$ cat config.mk
export PLATFORM = asap7
export DESIGN_NAME = data_mem_arbiter
export DESIGN_NICKNAME = d
export VERILOG_FILES = /design/src/rtl/data_mem_arbiter.sv
export SDC_FILE = /design/constraint.sdc
export NUM_CORES = 1
export LEC_CHECK = 0
export BUFFER_PORTS_ARGS = -buffer_cell BUFx4_ASAP7_75t_R
export CORE_MARGIN = 2.5
export CORE_UTILIZATION = 55
export CORNER = WC
export DETAILED_ROUTE_END_ITERATION = 16
export PLACE_DENSITY = 0.89
export SLEW_MARGIN = 20
export SYNTH_ARGS = -nofsm -noshare
export SYNTH_HDL_FRONTEND = slang
export SYNTH_SLANG_ARGS = --single-unit
$ cat constraint.sdc
# times in ps, capacitances in fF
create_clock -name Clk -period 990 [get_ports Clk]
set_input_delay 49.5 -clock Clk [delete_from_list [all_inputs] [get_ports Clk]]
set_output_delay 49.5 -clock Clk [all_outputs]
set_load 2 [all_outputs]
$ cat src/rtl/data_mem_arbiter.sv
// Round-robin arbiter with a burst limit that shares the single-port data RAM
// between the MIPS core data port (0) and the debug/loader port (1).
module data_mem_arbiter #(
  parameter int DATA_WIDTH = 32,
  parameter int ADDR_WIDTH = 32,
  parameter int MAX_BURST  = 4
) (
  input  logic                  Clk,
  input  logic                  Rst,
  input  logic                  Req0,
  input  logic                  We0,
  input  logic [ADDR_WIDTH-1:0] Addr0,
  input  logic [DATA_WIDTH-1:0] WData0,
  output logic                  Ack0,
  output logic [DATA_WIDTH-1:0] RData0,
  input  logic                  Req1,
  input  logic                  We1,
  input  logic [ADDR_WIDTH-1:0] Addr1,
  input  logic [DATA_WIDTH-1:0] WData1,
  output logic                  Ack1,
  output logic [DATA_WIDTH-1:0] RData1,
  output logic                  Mem_WE,
  output logic [ADDR_WIDTH-1:0] Mem_A,
  output logic [DATA_WIDTH-1:0] Mem_WD,
  input  logic [DATA_WIDTH-1:0] Mem_RD,
  output logic [1:0]            Grant,
  output logic                  Busy
);

  localparam int CW = $clog2(MAX_BURST + 1);
  localparam logic [CW-1:0] BURST_MAX = CW'(MAX_BURST);

  typedef enum logic [1:0] {IDLE, ACCESS, RESP} state_t;

  state_t        state;
  logic          owner;
  logic          last_owner;
  logic          idle_gap;
  logic [CW-1:0] burst_cnt;
  logic          win;
  logic [CW-1:0] next_cnt;

  // A zero burst count only exists straight after reset, so the tie then goes
  // to the port after last_owner, which is port 0.
  always_comb begin
    win = 1'b0;
    if (Req0 && Req1) begin
      if ((burst_cnt != '0) && (burst_cnt < BURST_MAX))
        win = last_owner;
      else
        win = ~last_owner;
    end else if (Req1) begin
      win = 1'b1;
    end
  end

  always_comb begin
    next_cnt = CW'(1);
    if ((win == last_owner) && !idle_gap && (burst_cnt != '0)) begin
      if (burst_cnt < BURST_MAX)
        next_cnt = burst_cnt + CW'(1);
      else
        next_cnt = burst_cnt;
    end
  end

  // The Mem_* registers double as the latched operands of the granted access.
  always_ff @(posedge Clk) begin
    if (!Rst) begin
      state      <= IDLE;
      owner      <= 1'b0;
      last_owner <= 1'b1;
      idle_gap   <= 1'b0;
      burst_cnt  <= '0;
      Grant      <= 2'b00;
      Ack0       <= 1'b0;
      Ack1       <= 1'b0;
      RData0     <= '0;
      RData1     <= '0;
      Mem_WE     <= 1'b0;
      Mem_A      <= '0;
      Mem_WD     <= '0;
    end else begin
      case (state)
        IDLE: begin
          if (Req0 || Req1) begin
            state     <= ACCESS;
            owner     <= win;
            Grant     <= win ? 2'b10 : 2'b01;
            Mem_WE    <= win ? We1 : We0;
            Mem_A     <= win ? Addr1 : Addr0;
            Mem_WD    <= win ? WData1 : WData0;
            burst_cnt <= next_cnt;
            idle_gap  <= 1'b0;
          end else begin
            idle_gap  <= 1'b1;
          end
        end
        ACCESS: begin
          state  <= RESP;
          Mem_WE <= 1'b0;
          Mem_A  <= '0;
          Mem_WD <= '0;
          if (owner) begin
            RData1 <= Mem_RD;
            Ack1   <= 1'b1;
          end else begin
            RData0 <= Mem_RD;
            Ack0   <= 1'b1;
          end
        end
        RESP: begin
          state      <= IDLE;
          Ack0       <= 1'b0;
          Ack1       <= 1'b0;
          Grant      <= 2'b00;
          last_owner <= owner;
        end
        default: begin
          state <= IDLE;
        end
      endcase
    end
  end

  assign Busy = (state != IDLE);

endmodule

$ cat asap7_excerpts/config.mk
# From asap7/config.mk (excerpt)
# The design's config.mk overrides what is set with ?=.
export DONT_USE_CELLS          = *x1p*_ASAP7* *xp*_ASAP7*
export DONT_USE_CELLS          += SDF* ICG*
export PLACE_DENSITY ?= 0.60
export MIN_ROUTING_LAYER       ?= M2
export MIN_CLK_ROUTING_LAYER   ?= M4
export MAX_ROUTING_LAYER       ?= M7
$ cat asap7_excerpts/tech.lef
# From asap7/lef/asap7_tech_1x_201209.lef (excerpt)
LAYER M1
  TYPE ROUTING ;
  DIRECTION VERTICAL ;
  PITCH 0.036 ;
  WIDTH 0.018 ;
END M1
LAYER M2
  TYPE ROUTING ;
  DIRECTION HORIZONTAL ;
  WIDTH 0.018 ;
  PITCH 0.045 0.036 ;
END M2
LAYER M3
  TYPE ROUTING ;
  DIRECTION VERTICAL ;
  PITCH 0.036 ;
  WIDTH 0.018 ;
END M3
LAYER M4
  TYPE ROUTING ;
  DIRECTION HORIZONTAL ;
  PITCH 0.048 ;
  WIDTH 0.024 ;
END M4
LAYER M5
  TYPE ROUTING ;
  DIRECTION VERTICAL ;
  PITCH 0.048 ;
  WIDTH 0.024 ;
END M5
LAYER M6
  TYPE ROUTING ;
  DIRECTION HORIZONTAL ;
  PITCH 0.064 ;
  WIDTH 0.032 ;
END M6
LAYER M7
  TYPE ROUTING ;
  DIRECTION VERTICAL ;
  PITCH 0.064 ;
  WIDTH 0.032 ;
  TYPE ROUTING ;
  DIRECTION VERTICAL ;
END M7
# From asap7/lef/asap7sc7p5t_28_R_1x_220121a.lef (excerpt)
SITE asap7sc7p5t
  CLASS CORE ;
  SIZE 0.054 BY 0.270 ;
END asap7sc7p5t
$ cat asap7_excerpts/setRC.tcl
# From asap7/setRC.tcl (excerpt)
# kohm/um and fF/um, for estimates until the routed wires are extracted.
set_layer_rc -layer M2 -resistance 4.62311E-02 -capacitance 1.84542E-01
set_layer_rc -layer M3 -resistance 3.63251E-02 -capacitance 1.53955E-01
set_layer_rc -layer M4 -resistance 2.03083E-02 -capacitance 1.89434E-01
set_layer_rc -layer M5 -resistance 1.93005E-02 -capacitance 1.71593E-01
set_layer_rc -layer M6 -resistance 1.18619E-02 -capacitance 1.76146E-01
set_layer_rc -layer M7 -resistance 1.25311E-02 -capacitance 1.47030E-01
set_wire_rc -signal -resistance 3.23151E-02 -capacitance 1.73323E-01
set_wire_rc -clock -resistance 5.13971E-02 -capacitance 1.44549E-01
$ cat asap7_excerpts/cells.lib
/* An excerpt, not the whole library; the values are those that the flow read. It holds, for a
   selection of cell families, the type with the most total area after synthesis of the first run.
   It also covers part of the worst setup path after synthesis of the first run. Delay tables are
   given for some arcs of that path. Of an arc's conditions, only those that set its delay on the
   path are kept. All files have the units and conditions of the first. Other cells, attributes and
   tables are omitted. */
/* asap7/lib/NLDM/asap7sc7p5t_AO_RVT_SS_nldm_211120.lib.gz */
library (asap7sc7p5t_AO_RVT_SS_nldm_211120) {
  delay_model : table_lookup;
  capacitive_load_unit (1,ff);
  leakage_power_unit : "1pW";
  time_unit : "1ps";
  voltage_unit : "1V";
  nom_temperature : 100;
  nom_voltage : 0.63;
  operating_conditions (PVT_0P63V_100C) {
    process : 1;
    temperature : 100;
    voltage : 0.63;
  }
  cell (AO221x1_ASAP7_75t_R) {
    area : 0.1458;
    leakage_power () {
      value : 1552.65;
    }
    pin (Y) {
      direction : output;
      function : "(A1 * A2) + (B1 * B2) + (C)";
      max_capacitance : 46.08;
    }
    pin (A1) {
      direction : input;
      capacitance : 0.437155;
    }
    pin (A2) {
      direction : input;
      capacitance : 0.404668;
    }
    pin (B1) {
      direction : input;
      capacitance : 0.483656;
    }
    pin (B2) {
      direction : input;
      capacitance : 0.451061;
    }
    pin (C) {
      direction : input;
      capacitance : 0.447895;
    }
  }
}
/* asap7/lib/NLDM/asap7sc7p5t_INVBUF_RVT_SS_nldm_220122.lib.gz */
library (asap7sc7p5t_INVBUF_RVT_SS_nldm_211120) {
  lu_table_template (delay_template_7x7_x1) {
    variable_1 : input_net_transition;
    variable_2 : total_output_net_capacitance;
  }
  cell (BUFx2_ASAP7_75t_R) {
    area : 0.0729;
    leakage_power () {
      value : 1885.9;
    }
    pin (Y) {
      direction : output;
      function : "A";
      max_capacitance : 92.16;
      timing () {
        related_pin : "A";
        timing_sense : positive_unate;
        timing_type : combinational;
        cell_rise (delay_template_7x7_x1) {
          index_1 ("5, 10, 20, 40, 80, 160, 320");
          index_2 ("1.44, 2.88, 5.76, 11.52, 23.04, 46.08, 92.16");
          values ( \
            "24.4071, 29.7048, 39.3654, 58.0474, 95.0163, 168.819, 316.285", \
            "26.3042, 31.6256, 41.1868, 59.9505, 96.839, 170.67, 318.201", \
            "29.897, 35.1704, 44.8399, 63.53, 100.531, 174.337, 321.807", \
            "36.702, 41.9959, 51.6744, 70.2806, 107.291, 181.112, 328.579", \
            "46.8935, 52.3365, 62.1418, 80.8792, 117.768, 191.583, 339.081", \
            "60.9308, 66.7068, 76.5867, 95.437, 132.318, 205.994, 353.48", \
            "79.8397, 86.3696, 96.8407, 115.442, 152.355, 226.391, 373.977" \
          );
        }
      }
    }
    pin (A) {
      direction : input;
      capacitance : 0.5065;
    }
  }
}
/* asap7/lib/NLDM/asap7sc7p5t_OA_RVT_SS_nldm_211120.lib.gz */
library (asap7sc7p5t_OA_RVT_SS_nldm_211120) {
  lu_table_template (delay_template_7x7_x1) {
    variable_1 : input_net_transition;
    variable_2 : total_output_net_capacitance;
  }
  cell (OA211x2_ASAP7_75t_R) {
    area : 0.11664;
    leakage_power () {
      value : 2244.72;
    }
    pin (Y) {
      direction : output;
      function : "(A1 * B * C) + (A2 * B * C)";
      max_capacitance : 92.16;
      timing () {
        related_pin : "B";
        timing_sense : positive_unate;
        timing_type : combinational;
        when : "(A1 * !A2 * C)";
        cell_rise (delay_template_7x7_x1) {
          index_1 ("5, 10, 20, 40, 80, 160, 320");
          index_2 ("1.44, 2.88, 5.76, 11.52, 23.04, 46.08, 92.16");
          values ( \
            "38.8606, 45.3558, 56.3004, 75.8177, 113.157, 187.057, 334.455", \
            "40.259, 46.7814, 57.7156, 77.2451, 114.58, 188.487, 335.882", \
            "42.9015, 49.4173, 60.3467, 79.8734, 117.222, 191.123, 338.524", \
            "48.0849, 54.5806, 65.5004, 85.0264, 122.377, 196.284, 343.685", \
            "56.939, 63.5229, 74.5486, 94.1304, 131.513, 205.408, 352.821", \
            "69.511, 76.3504, 87.5727, 107.378, 145.106, 218.968, 366.325", \
            "85.0829, 92.5913, 104.281, 124.368, 161.913, 236.003, 383.517" \
          );
        }
      }
    }
    pin (A1) {
      direction : input;
      capacitance : 0.452518;
    }
    pin (A2) {
      direction : input;
      capacitance : 0.481403;
    }
    pin (B) {
      direction : input;
      capacitance : 0.364942;
    }
    pin (C) {
      direction : input;
      capacitance : 0.375156;
    }
  }
}
/* asap7/lib/NLDM/asap7sc7p5t_SEQ_RVT_SS_nldm_220123.lib */
library (asap7sc7p5t_SEQ_RVT_SS_nldm_220123) {
  cell (DFFHQNx1_ASAP7_75t_R) {
    area : 0.2916;
    leakage_power () {
      value : 3148.24;
    }
    pin (QN) {
      direction : output;
      function : "IQN";
      max_capacitance : 46.08;
    }
    pin (CLK) {
      direction : input;
      capacitance : 0.446638;
    }
    pin (D) {
      direction : input;
      capacitance : 0.524726;
    }
    ff (IQN,IQNN) {
      clocked_on : "CLK";
      next_state : "!D";
    }
  }
}
/* asap7/lib/NLDM/asap7sc7p5t_SIMPLE_RVT_SS_nldm_211120.lib.gz */
library (asap7sc7p5t_SIMPLE_RVT_SS_nldm_211120) {
  cell (AND4x1_ASAP7_75t_R) {
    area : 0.10206;
    leakage_power () {
      value : 1383.4;
    }
    pin (Y) {
      direction : output;
      function : "(A * B * C * D)";
      max_capacitance : 46.08;
    }
    pin (A) {
      direction : input;
      capacitance : 0.553061;
    }
    pin (B) {
      direction : input;
      capacitance : 0.510941;
    }
    pin (C) {
      direction : input;
      capacitance : 0.507309;
    }
    pin (D) {
      direction : input;
      capacitance : 0.526481;
    }
  }
}
Word level (Yosys, flattened, before mapping):

Index checks and enable logic that the tools add are counted.

* bits of input ports: 166
* output and inout bits: 134
* register bits after elaboration: 141
* word-level logic and storage cells: 68

* add/subtract/negate cells: 1
* eq/ne operators: 7
* bitwise logic cells: 2
* reductions and logical operators: 20
* magnitude comparators: 1
* mux-type cells: 24

Operators with widths (count)
* 32-bit two-way mux: 4
* 32-bit one-hot mux with 2 select lines: 2
* 2-bit AND reduction: 7
* 1-bit two-way mux: 8
* 2-bit one-hot mux with 2 select lines: 2
* 2-bit nonzero test: 4
* 2-bit two-way mux: 3
* 3-bit two-way mux: 2
* 2-bit != test (second input constant): 3
* 1-bit one-hot mux with 2 select lines: 3
* 1-bit logical AND: 4
* 3-bit by 1-bit adder with 3-bit output (second input constant): 1
* 3-bit less-than comparator (second input constant): 1
* 3-bit AND reduction: 1
* 3-bit nonzero test: 1
* 2-bit by 1-bit equality test with 1-bit output (second input constant): 1
* 2-bit equality test (second input constant): 1
* 2-bit logical NOT: 1
* 2-bit by 1-bit != test with 1-bit output (second input constant): 1
* 1-bit NOT: 2
* 1-bit equality test: 1
* 1-bit logical NOT: 1
* 1-bit logical OR: 1

Logic depth before layout (Yosys ltp):

Gate-level depths: netlist of the first run.

* depth in word-level cells: 9
* depth in mapped cells: 7
* depth with buffers taken out: 5

Least setup slack after synthesis of the first run:

OpenSTA, ideal clock, no wires.

* kind: register to register
* start: reg state[1]
* end: reg RData0[27]
* buffers on the path: 3
* stages on the path, launching flop included: 8
* slack: 587.5 ps
* arrival time: 375.0 ps
* data required time: 962.4 ps
* library setup time: 27.6 ps
* period minus slack after synthesis: 402.5 ps
* cells stage by stage: DFFHQNx1 > INVx1 > OR3x1 > BUFx3 > BUFx2 > NAND2x1 > OA211x2 > BUFx2

* longest elaborated chain between the ends: 2

RTL lines
* start, declared: RTL line 35 `state_t state;`
* start signal, assigned: RTL line 70 `state <= IDLE;`
* start signal, assigned: RTL line 87 `state <= ACCESS;`
* start signal, assigned: RTL line 100 `state <= RESP;`
* 2-bit by 1-bit equality test with 1-bit output: RTL line 84 `case (state)`
* 2-bit AND reduction (no line)
* end signal, assigned: RTL line 108 `RData0 <= Mem_RD;`
* end, declared: RTL line 15 `output logic [DATA_WIDTH-1:0] RData0,`

Every way passes these cells.
A chain may end at the register's enable or synchronous reset.

Worst setup path after layout of the first run:

* start: reg burst_cnt[1]
* end: reg Mem_A[3]

* longest elaborated chain between the ends: 7
* elaborated cells on any way between the ends: 8
* classes of those cells: order compare (1); mux (5); reduce/logical (2)

RTL lines
* start, declared: RTL line 39 `logic [CW-1:0] burst_cnt;`
* start signal, assigned: RTL line 93 `burst_cnt <= next_cnt;`
* 3-bit less-than comparator or 3-bit nonzero test (tied branches): RTL line 48 `if ((burst_cnt != '0) && (burst_cnt < BURST_MAX))`
* 1-bit logical AND *: RTL line 48
* 1-bit two-way mux *: RTL line 48
* 1-bit two-way mux *: RTL line 47 `if (Req0 && Req1) begin`
* 32-bit two-way mux *: RTL line 91 `Mem_A <= win ? Addr1 : Addr0;`
* 32-bit two-way mux *: RTL line 86 `if (Req0 || Req1) begin`
* 32-bit one-hot mux with 2 select lines *: RTL line 84
* end signal, assigned: RTL line 91
* end, declared: RTL line 23 `output logic [ADDR_WIDTH-1:0] Mem_A,`

Every way passes the cells marked *; elsewhere a longest branch is shown, timed or not. The select of a mux whose other input is x is not followed.

The excerpt's cells in the synthesized netlist of the first run:

Instances and area
* DFFHQNx1: count 141, total area 41.116 µm²
* AO221x1: count 65, total area 9.477 µm²
* BUFx2: count 125, total area 9.112 µm²
* OA211x2: count 65, total area 7.582 µm²
* AND4x1: count 69, total area 7.042 µm²
* other types (19): count 327, total area 24.305 µm²
* all cells: count 792, total area 98.634 µm²

Cell delays on the worst setup path before layout of the first run:

OpenSTA, ideal clock, no wires.

* kind: register to register
* launch clock arrival: 0.0 ps

Arc by arc
* DFFHQNx1: timing arc CLK -> QN, edge in and out rise -> rise, input slew 0.0 ps, output load 5.23 fF, cell delay 104.5 ps, output arrival 104.5 ps
* INVx1: timing arc A -> Y, edge in and out rise -> fall, input slew 90.1 ps, output load 2.06 fF, cell delay 39.0 ps, output arrival 143.5 ps
* OR3x1: timing arc B -> Y, edge in and out fall -> fall, input slew 41.8 ps, output load 0.59 fF, cell delay 49.3 ps, output arrival 192.8 ps
* BUFx3: timing arc A -> Y, edge in and out fall -> fall, input slew 18.6 ps, output load 6.90 fF, cell delay 40.6 ps, output arrival 233.4 ps
* BUFx2: timing arc A -> Y, edge in and out fall -> fall, input slew 30.1 ps, output load 8.36 fF, cell delay 55.5 ps, output arrival 288.9 ps
* NAND2x1: timing arc B -> Y, edge in and out fall -> rise, input slew 48.1 ps, output load 0.36 fF, cell delay 21.3 ps, output arrival 310.3 ps
* OA211x2: timing arc B -> Y, edge in and out rise -> rise, input slew 23.3 ps, output load 0.51 fF, cell delay 39.5 ps, output arrival 349.8 ps
* BUFx2: timing arc A -> Y, edge in and out rise -> rise, input slew 16.2 ps, output load 0.52 fF, cell delay 25.2 ps, output arrival 375.0 ps

* arrival time: 375.0 ps
* data required time: 962.4 ps
* slack: 587.5 ps

==> results.sh, run 1 <==
export IMPL_drv_cap=0
export IMPL_placed_area_sq_um=122
export IMPL_cp_max_fo=21
export IMPL_final_area_sq_um=143
export IMPL_dieArea_sq_um=338
export IMPL_power_density_mw_per_mm2=2910
export IMPL_yosys_warnings=1
export IMPL_grt_max_degree=138
export IMPL_synthCells=792
export IMPL_cts_resized=0
export IMPL_status="complete, no violations"
export IMPL_cts_sinks=141
export IMPL_fin_crit_ps=617
export IMPL_max_freq_ghz=1.62
export IMPL_clockBufferDepth=2
export IMPL_antenna_left=0
export IMPL_relSlewSlack=0.307
export IMPL_vias_per_cell=7.23
export IMPL_final_max_slew_viol_count=0
export IMPL_wl_m2_microns=938
export IMPL_synthTopCellsByArea="DFFHQNx1, AO221x1, BUFx2"
export IMPL_die_h_microns=18.4
export IMPL_r2r_start="burst_cnt[1]$_SDFFE_PN0P_"
export IMPL_crit_path_end_kind="flip-flop"
export IMPL_worst_ep_arrival_time_ps=720
export IMPL_hold_path_depth=3
export IMPL_dr_first_iter_drc_count=310
export IMPL_grt_total_usage=0.115
export IMPL_hp_start="Mem_RD[3]"
export IMPL_cts_root_buf="BUFx4"
export IMPL_start_util=0.571
export IMPL_crit_required_ps=1092
export IMPL_wl_microns=3410
export IMPL_synth_avg_cell_area_sq_um=0.125
export IMPL_drive_gt1_frac=0.508
export IMPL_globalplace_congestion=0.554
export IMPL_io_pins=300
export IMPL_yosysSeqAreaShare=0.417
export IMPL_clock_latency_ps=126
export IMPL_syn_cell_area_sq_um=98.6
export IMPL_hold_violations=0
export IMPL_dp_slack_ps=405
export IMPL_finish_utilization=0.825
export IMPL_critical_path_class="flip-flop to flip-flop"
export IMPL_cts_setup_buffers=0
export IMPL_wire_per_inst_microns=2.71
export IMPL_fill_cells=678
export IMPL_numCtsBuffers=17
export IMPL_final_common_cell="BUFx4"
export IMPL_cts_hold_fix_buffers=162
export IMPL_start_kind="flip-flop"
export IMPL_syn2layout_area_growth_pct=44.5
export IMPL_reg2reg_to="Mem_A[3]$_SDFFE_PN0P_"
export IMPL_r2r_setup_slack_ps=373
export IMPL_num_antenna_cells=0
export IMPL_post_dp_hpwl_microns=2160
export IMPL_holdWs_ps=10.2
export IMPL_fin_skew_ps=10.3
export IMPL_synth_top_area_frac=0.417
export IMPL_setup_viol=0
export IMPL_grt_pass1_wl_microns=4870
export IMPL_io_buffers=299
export IMPL_dp_cells=1058
export IMPL_top_layer="M5"
export IMPL_layout_common_cells="BUFx4, BUFx2, INVx1"
export IMPL_coreArea_sq_um=173
export IMPL_worstRegToRegCells=8
export IMPL_drc=0
export IMPL_crit_start="burst_cnt[1]$_SDFFE_PN0P_"
export IMPL_cts_clk_slew_worst_paths_ps=28
export IMPL_vias=9098
export IMPL_min_period_over_period=0.623
export IMPL_min_path_type="primary input to flip-flop"
export IMPL_die_width_microns=18.4
export IMPL_grt_pass1_vias=8424
export IMPL_drt_first_pass_iters=4
export IMPL_synth_distinct_cells=24
export IMPL_synth_net_count=958
export IMPL_ir_drop_mv=1.66
export IMPL_min_to="RData1[3]$_SDFFE_PN0P_"
export IMPL_route_m4_wl_microns=477
export IMPL_wl_m3_microns=1630
export IMPL_rows=48
export IMPL_synth_top_area_cell="DFFHQNx1"
export IMPL_grt_ovfl_total=0
export IMPL_synth_seq_cells=141
export IMPL_nNetsFinal=1315
export IMPL_tns_ps=0
export IMPL_worst_pin_slew_ps=222
export IMPL_total_power_mw=0.415
export IMPL_ys_flop_type="DFFHQNx1"
export IMPL_rsz0062_at_grt="no"
export IMPL_ys_async_sr_fraction=0
export IMPL_cts_tree="done"
export IMPL_leakagePower_nw=2090
export IMPL_h_tree_depth=4
export IMPL_setup_slack_ps=373
export IMPL_finalNonFillerCells=1258
synthesized netlist by cell type, types with 4 or more instances:
library cell	instances
OA21x2	4
BUFx12f	6
AND4x1	69
OA211x2	65
NOR2x1	5
INVx1	142
AO221x1	65
AO21x1	7
AND3x1	67
AND2x2	8
BUFx3	7
DFFHQNx1	141
BUFx2	125
NAND2x1	64
power breakdown:
part / switching [mW] / total [mW] / internal, mW
clock network: 0.0628 / 0.158 / 0.0950
registers: 0.00569 / 0.155 / 0.149
logic: 0.0438 / 0.102 / 0.0564
worst max-delay path, stage by stage (launching register included):
cell      delay, ps
DFFHQNx1        119
NAND2x2          36
AOI211x1         43
NOR3x1          113
BUFx2            94
BUFx10           58
BUFx6f           41
AO221x1          45
BUFx2            33
worst max path at each step:
stage | endpoint
floorplan | RData0[27]$_SDFFE_PN0P_
global placement | Mem_A[29]$_SDFFE_PN0P_
detailed placement | Mem_A[9]$_SDFFE_PN0P_
CTS | Mem_A[0]$_SDFFE_PN0P_
global route | Mem_A[3]$_SDFFE_PN0P_
finish | Mem_A[3]$_SDFFE_PN0P_
cells by family (layout without fill, tap and decap cells):
family,after synthesis,in the layout,share of synthesized area
simple gates,221,221,0.208
compound gates,150,150,0.197
flops,141,141,0.417
buf+inv,280,650,0.178
sequential cells by signal, indices dropped and copies added (netlist names):
register    count
Mem_WE          1
state           2
Mem_WD         32
Mem_A          32
idle_gap        1
burst_cnt       3
RData1         32
Ack1            1
Grant           2
Ack0            1
owner           1
RData0         32
last_owner      1
layout make-up:
class                   instances  area (sq um)  share of cell area
repair buffers                476          45.0               0.316
flip-flops and latches        141          41.1               0.288
clock inverters                10          2.17              0.0152
clock buffers                  22          5.23              0.0367
multi-input cells             371          40.0               0.281
inverters                     142          6.21              0.0436
well taps                      96          2.80              0.0196
routing by layer:
layer  global-route usage  vias up
M7                      0        -
M6                      0        0
M5                 0.0767        0
M4                 0.0604      264
M3                  0.230      941
M2                  0.198     4510
M1                      -     3383
Note: power is estimated with default switching activity, not from simulation.
==> run 2: changes to the inputs <==
ABC_AREA = 1   (was not set)
CORE_UTILIZATION = 46   (was 55)
PLACE_DENSITY = 0.79   (was 0.89)
clock period = 510 ps   (was 990 ps; I/O delays follow)
==> run 2 against run 1 <==
Final area increased by 18%. Largest cell class unchanged. Highest routed layer unchanged. Clock skew is 2.7 ps higher. Setup slack got worse by 360 ps. Critical endpoint is now Mem_A[5]$_SDFFE_PN0P_. Largest power group is now sequential cells.
==> results.sh, run 2 <==
export IMPL_synthTopCellsByArea="DFFHQNx1, AOI21x1, NAND2x1"
export IMPL_cts_clk_slew_worst_paths_ps=26
export IMPL_dieArea_sq_um=399
export IMPL_yosysSeqAreaShare=0.399
export IMPL_vias_per_cell=6.25
export IMPL_post_dp_hpwl_microns=2260
export IMPL_leakagePower_nw=2470
export IMPL_wl_m3_microns=1940
export IMPL_multi_input_area_sq_um=44.8
export IMPL_vias=10100
export IMPL_syn2layout_area_growth_pct=63.4
export IMPL_h_tree_depth=4
export IMPL_critical_path_class="flip-flop to flip-flop"
export IMPL_clockPowerShare=0.338
export IMPL_p_int_mw=0.585
export IMPL_crit_path_end_kind="flip-flop"
export IMPL_dp_cells=1147
export IMPL_grt_ovfl_total=0
export IMPL_synth_net_count=1003
export IMPL_dr_first_iter_drc_count=190
export IMPL_finalNonFillerCells=1619
export IMPL_total_power_mw=0.843
export IMPL_cp_endpoint="Mem_A[5]$_SDFFE_PN0P_"
export IMPL_relSlewSlack=0.337
export IMPL_placed_area_sq_um=128
export IMPL_power_density_mw_per_mm2=5010
export IMPL_synth_seq_cells=141
export IMPL_worst_ep_arrival_time_ps=603
export IMPL_syn_cell_area_sq_um=103
export IMPL_fin_skew_ps=13.1
export IMPL_regArea_sq_um=41.1
export IMPL_nNetsFinal=1664
export IMPL_status="complete, no violations"
export IMPL_synth_distinct_cells=26
export IMPL_antenna_left=0
export IMPL_worstRegToRegCells=10
export IMPL_r2r_setup_slack_ps=9
export IMPL_die_h_microns=20.0
export IMPL_min_period_over_period=0.983
export IMPL_cp_max_fo=21
export IMPL_grt_pass1_vias=8345
export IMPL_synth_avg_cell_area_sq_um=0.123
export IMPL_max_freq_ghz=2.00
export IMPL_min_path_type="primary input to flip-flop"
export IMPL_cts_root_buf="BUFx4"
export IMPL_synth_top_area_cell="DFFHQNx1"
export IMPL_ys_flop_type="DFFHQNx1"
export IMPL_p_comb_frac=0.302
export IMPL_drt_first_pass_iters=6
export IMPL_fill_cells=780
export IMPL_synth_top_area_frac=0.399
export IMPL_p_switching_mw=0.256
export IMPL_top_layer="M5"
export IMPL_rows=54
export IMPL_setup_viol=0
export IMPL_final_area_sq_um=168
export IMPL_fin_crit_ps=501
export IMPL_io_pins=300
export IMPL_die_width_microns=20.0
export IMPL_wl_microns=4030
export IMPL_numCtsBuffers=17
export IMPL_r2r_start="burst_cnt[2]$_SDFFE_PN0P_"
export IMPL_final_common_cell="BUFx2"
export IMPL_crit_required_ps=612
export IMPL_coreArea_sq_um=217
export IMPL_wire_per_inst_microns=2.49
export IMPL_drv_cap=0
export IMPL_p_sw_frac=0.303
export IMPL_crit_start="burst_cnt[2]$_SDFFE_PN0P_"
export IMPL_p_seq_frac=0.360
export IMPL_setup_slack_ps=8.76
export IMPL_grt_max_degree=66
export IMPL_ir_drop_mv=2.41
export IMPL_route_m4_wl_microns=647
export IMPL_finish_utilization=0.775
export IMPL_clockBufferDepth=2
export IMPL_grt_pass1_wl_microns=4830
export IMPL_cts_tree="done"
export IMPL_yosysMostFrequentCell="INVx1"
export IMPL_layout_common_cells="BUFx2, BUFx4, DFFHQNx1, INVx1, AOI21x1"
export IMPL_grt_total_usage=0.0963
export IMPL_drc=0
export IMPL_globalplace_congestion=0.545
export IMPL_ys_top_cells_by_count="INVx1, DFFHQNx1, AOI21x1"
export IMPL_io_buffers=299
export IMPL_synthCells=837
export IMPL_worst_pin_slew_ps=212
export IMPL_reg2reg_to="Mem_A[5]$_SDFFE_PN0P_"
export IMPL_clock_latency_ps=129
export IMPL_yosys_warnings=1
export IMPL_cts_sinks=141
export IMPL_ys_async_sr_fraction=0
export IMPL_drive_gt1_frac=0.622
export IMPL_start_util=0.474
export IMPL_wl_m2_microns=1150
export IMPL_hold_violations=0
export IMPL_dp_slack_ps=64.1
export IMPL_start_kind="flip-flop"
export IMPL_final_max_slew_viol_count=0
export IMPL_num_antenna_cells=0
==> run 2: cell count changes after synthesis, moves of 3 or more <==
cell / previous run / this run
AND3x1: 67 / 2
AND4x1: 69 / 0
BUFx12f: 6 / 9
BUFx6f: 0 / 5
NAND2x1: 64 / 135
AO221x1: 65 / 0
AO21x1: 7 / 4
AOI21x1: 2 / 136
BUFx2: 125 / 96
AND2x2: 8 / 67
==> run 2: area by class of cell <==
type	instances	share of cell area
clock inverters	13	0.0210
inverters	145	0.0385
repair buffers	759	0.386
clock buffers	19	0.0252
well taps	108	0.0187
flip-flops and latches	141	0.244
multi-input cells	434	0.266
==> run 2: cells by family (layout without fill, tap and decap cells) <==
| group | count (synthesis) | after routing | synth area share |
|---|---|---|---|
| buffers and inverters | 262 | 936 | 0.166 |
| flip-flops | 141 | 141 | 0.399 |
| AND/OR/NAND/NOR | 216 | 216 | 0.186 |
| AO/OA/AOI/OAI | 215 | 215 | 0.243 |
| XOR/XNOR | 3 | 3 | 0.00481 |
==> run 2: how the worst min path moves through the flow <==
stage                                         end  cells after the start       start  slack [ps]
after detailed placement   Mem_A[29]$_SDFFE_PN0P_                      3   Addr0[29]          77
after CTS                  Mem_A[15]$_SDFFE_PN0P_                      3   Addr1[15]         -55
after global placement     Mem_A[12]$_SDFFE_PN0P_                      3   Addr0[12]          76
after floorplan           Mem_WD[10]$_SDFFE_PN0P_                      2  WData1[10]          38
after global routing      Mem_WD[13]$_SDFFE_PN0P_                      5  WData1[13]           3
final                       state[0]$_SDFFE_PN0P_                      4        Req1           8
==> run 2: per-stage QoR <==
step,hold slack (ps),setup TNS [ps]
after CTS,-55.2,0
after floorplan,38.0,0
after global placement,76.5,0
after detailed placement,77.2,0
final,7.82,0
after global routing,3.48,-1.41
==> run 2: repair_timing <==
action	in CTS	in global routing
hold buffers	237	199
hold endpoints to repair	129	127
setup buffers	0	4
gates resized for setup	0	2
setup endpoints to repair	0	13
==> run 2: metal layers <==
layer / global-route usage / vias up
M7: 0 / -
M6: 0 / 0
M5: 0.0449 / 0
M4: 0.0797 / 206
M3: 0.176 / 862
M2: 0.177 / 5180
M1: - / 3869
==> run 2: power groups by stage <==
stage	Combinational [mW]	Sequential, mW	Clock, mW
finish	0.254	0.304	0.285
global route	0.264	0.305	0.294
CTS	0.224	0.303	0.283
detailed placement	0.190	0.311	0
global placement	0.189	0.311	0
floorplan	0.129	0.310	0
==> run 2: worst max-delay path, stage by stage (launching register included) <==
cell and delay (ps):
DFFHQNx1 89, INVx2 25, AOI21x1 39, XOR2x1 41, AO21x2 40, AND2x6 61, BUFx6f 52, AOI21x1 23
BUFx2 35, AOI21x1 18, BUFx2 40
==> run 3: changes to the inputs <==
PLACE_DENSITY = 0.78   (was 0.79)
==> run 3 against run 2 <==
Hold slack got worse by 2.0 ps. Combinational power about the same. Cell count is essentially flat. Wire length down 3.8%. Clock power hardly changed. Fmax about the same. Non-clock buffer count increased by 1. Clock skew shrank 4.4 ps. Core utilization is essentially flat. Critical path type unchanged. Highest routed layer unchanged.
==> results.sh, run 3 (synthesis results as in run 2) <==
export IMPL_status="complete, no violations"
export IMPL_drc=0
export IMPL_placed_area_sq_um=129
export IMPL_num_antenna_cells=0
export IMPL_rows=54
export IMPL_grt_pass1_wl_microns=4820
export IMPL_cp_max_fo=16
export IMPL_die_width_microns=20.0
export IMPL_cts_resized=0
export IMPL_final_max_slew_viol_count=0
export IMPL_drive_gt1_frac=0.622
export IMPL_fin_crit_ps=501
export IMPL_rsz0062_at_grt="yes"
export IMPL_globalplace_congestion=0.542
export IMPL_cts_root_buf="BUFx4"
export IMPL_vias_per_cell=6.26
export IMPL_layout_common_cells="BUFx2, BUFx4, DFFHQNx1, INVx1, AOI21x1"
export IMPL_start_kind="flip-flop"
export IMPL_crit_required_ps=611
export IMPL_tns_ps=0
export IMPL_crit_path_end_kind="flip-flop"
export IMPL_antenna_left=0
export IMPL_nNetsFinal=1665
export IMPL_hp_start="WData1[13]"
export IMPL_finalNonFillerCells=1620
export IMPL_die_h_microns=20.0
export IMPL_post_dp_hpwl_microns=2300
export IMPL_grt_total_usage=0.0957
export IMPL_dieArea_sq_um=399
export IMPL_grt_max_degree=49
export IMPL_numCtsBuffers=17
export IMPL_cts_sinks=141
export IMPL_dp_cells=1152
export IMPL_final_common_cell="BUFx2"
export IMPL_max_freq_ghz=1.99
export IMPL_cts_tree="done"
export IMPL_min_to="Mem_WD[13]$_SDFFE_PN0P_"
export IMPL_cts_clk_slew_worst_paths_ps=26
export IMPL_hold_violations=0
export IMPL_start_util=0.474
export IMPL_vias=10100
export IMPL_io_buffers=299
export IMPL_ir_drop_mv=2.78
export IMPL_relSlewSlack=0.325
export IMPL_dr_first_iter_drc_count=119
export IMPL_coreArea_sq_um=217
export IMPL_setup_viol=0
export IMPL_final_area_sq_um=168
export IMPL_wire_per_inst_microns=2.39
export IMPL_reg2reg_to="Mem_WD[20]$_SDFFE_PN0P_"
export IMPL_grt_pass1_vias=8422
export IMPL_fin_skew_ps=8.65
export IMPL_worst_ep_arrival_time_ps=603
export IMPL_critical_path_class="flip-flop to flip-flop"
export IMPL_clockBufferDepth=2
export IMPL_clock_latency_ps=124
export IMPL_min_path_type="primary input to flip-flop"
export IMPL_io_pins=300
export IMPL_worstRegToRegCells=10
export IMPL_r2r_start="burst_cnt[2]$_SDFFE_PN0P_"
export IMPL_leakagePower_nw=2470
export IMPL_r2r_setup_slack_ps=9
export IMPL_h_tree_depth=4
export IMPL_drv_cap=0
export IMPL_min_period_over_period=0.983
export IMPL_hold_path_depth=5
export IMPL_worst_pin_slew_ps=216
export IMPL_power_density_mw_per_mm2=5000
export IMPL_grt_ovfl_total=0
export IMPL_wl_microns=3870
export IMPL_syn2layout_area_growth_pct=63.3
export IMPL_drt_first_pass_iters=3
-- run 3: changes by cell type in the layout (fill, tap and decap cells not counted), moves of 2 or more --
cell	before	now
BUFx6f	10	8
BUFx2	446	441
BUFx3	2	10
INVx5	2	0
-- run 3: worst max-delay path by stage --
stage	slack, ps	from	cells past startpoint	to
floorplan	130	state[1]$_SDFFE_PN0P_	7	RData0[25]$_SDFFE_PN0P_
finish	9	burst_cnt[2]$_SDFFE_PN0P_	10	Mem_WD[20]$_SDFFE_PN0P_
global placement	81	burst_cnt[2]$_SDFFE_PN0P_	8	Mem_WD[12]$_SDFFE_PN0P_
detailed placement	73	burst_cnt[0]$_SDFFE_PN0P_	7	Mem_WD[14]$_SDFFE_PN0P_
global route	-8	burst_cnt[2]$_SDFFE_PN0P_	10	Mem_WD[20]$_SDFFE_PN0P_
CTS	15	burst_cnt[0]$_SDFFE_PN0P_	9	Mem_A[19]$_SDFFE_PN0P_
-- run 3: per-layer routing --
layer  vias up  GRT usage  wire (microns)
M1        3871          -               -
M2        5217      0.185            1180
M3         839      0.173            1820
M4         210     0.0696             595
M5           0     0.0454             277
M6           0          0               0
M7           -          0               0
-- run 3: critical path: stages, from the launching register on --
cell and delay (ps):
DFFHQNx1 92, INVx2 25, AOI21x1 37, XOR2x1 40
AO21x2 40, AND2x4 57, BUFx5 70, AOI21x1 21
BUFx2 32, AOI21x1 19, BUFx2 39
-- run 3: through the flow --
step                 util  hold slack, ps  setup slack, ps  power [mW]
detailed placement  0.592            76.9             73.0       0.502
floorplan               -            38.0              130       0.439
global route        0.774            1.23            -7.53       0.862
global placement    0.592            76.5             80.7       0.501
finish              0.774            5.84             8.51       0.842
CTS                 0.707           -58.0             14.6       0.811
-- run 3: repair_timing --
action / in CTS / in global routing
endpoints found under the hold margin: 135 / 129
hold buffers: 238 / 190
setup buffers: 0 / 8
setup endpoints to repair: 0 / 8
-- run 3: final cells by class --
type | count | area (sq um)
clock inverter | 13 | 3.56
sequential | 141 | 41.1
multi-input combinational | 434 | 44.8
timing repair buffer | 760 | 64.9
clock buffer | 19 | 4.24
inverter | 145 | 6.47
fill | 768 | 49.0
tap | 108 | 3.15
-- run 3: report_power, final --
part	switching (mW)	internal [mW]
registers	0.0118	0.291
logic	0.113	0.139
clock network	0.129	0.155
total	0.253	0.586
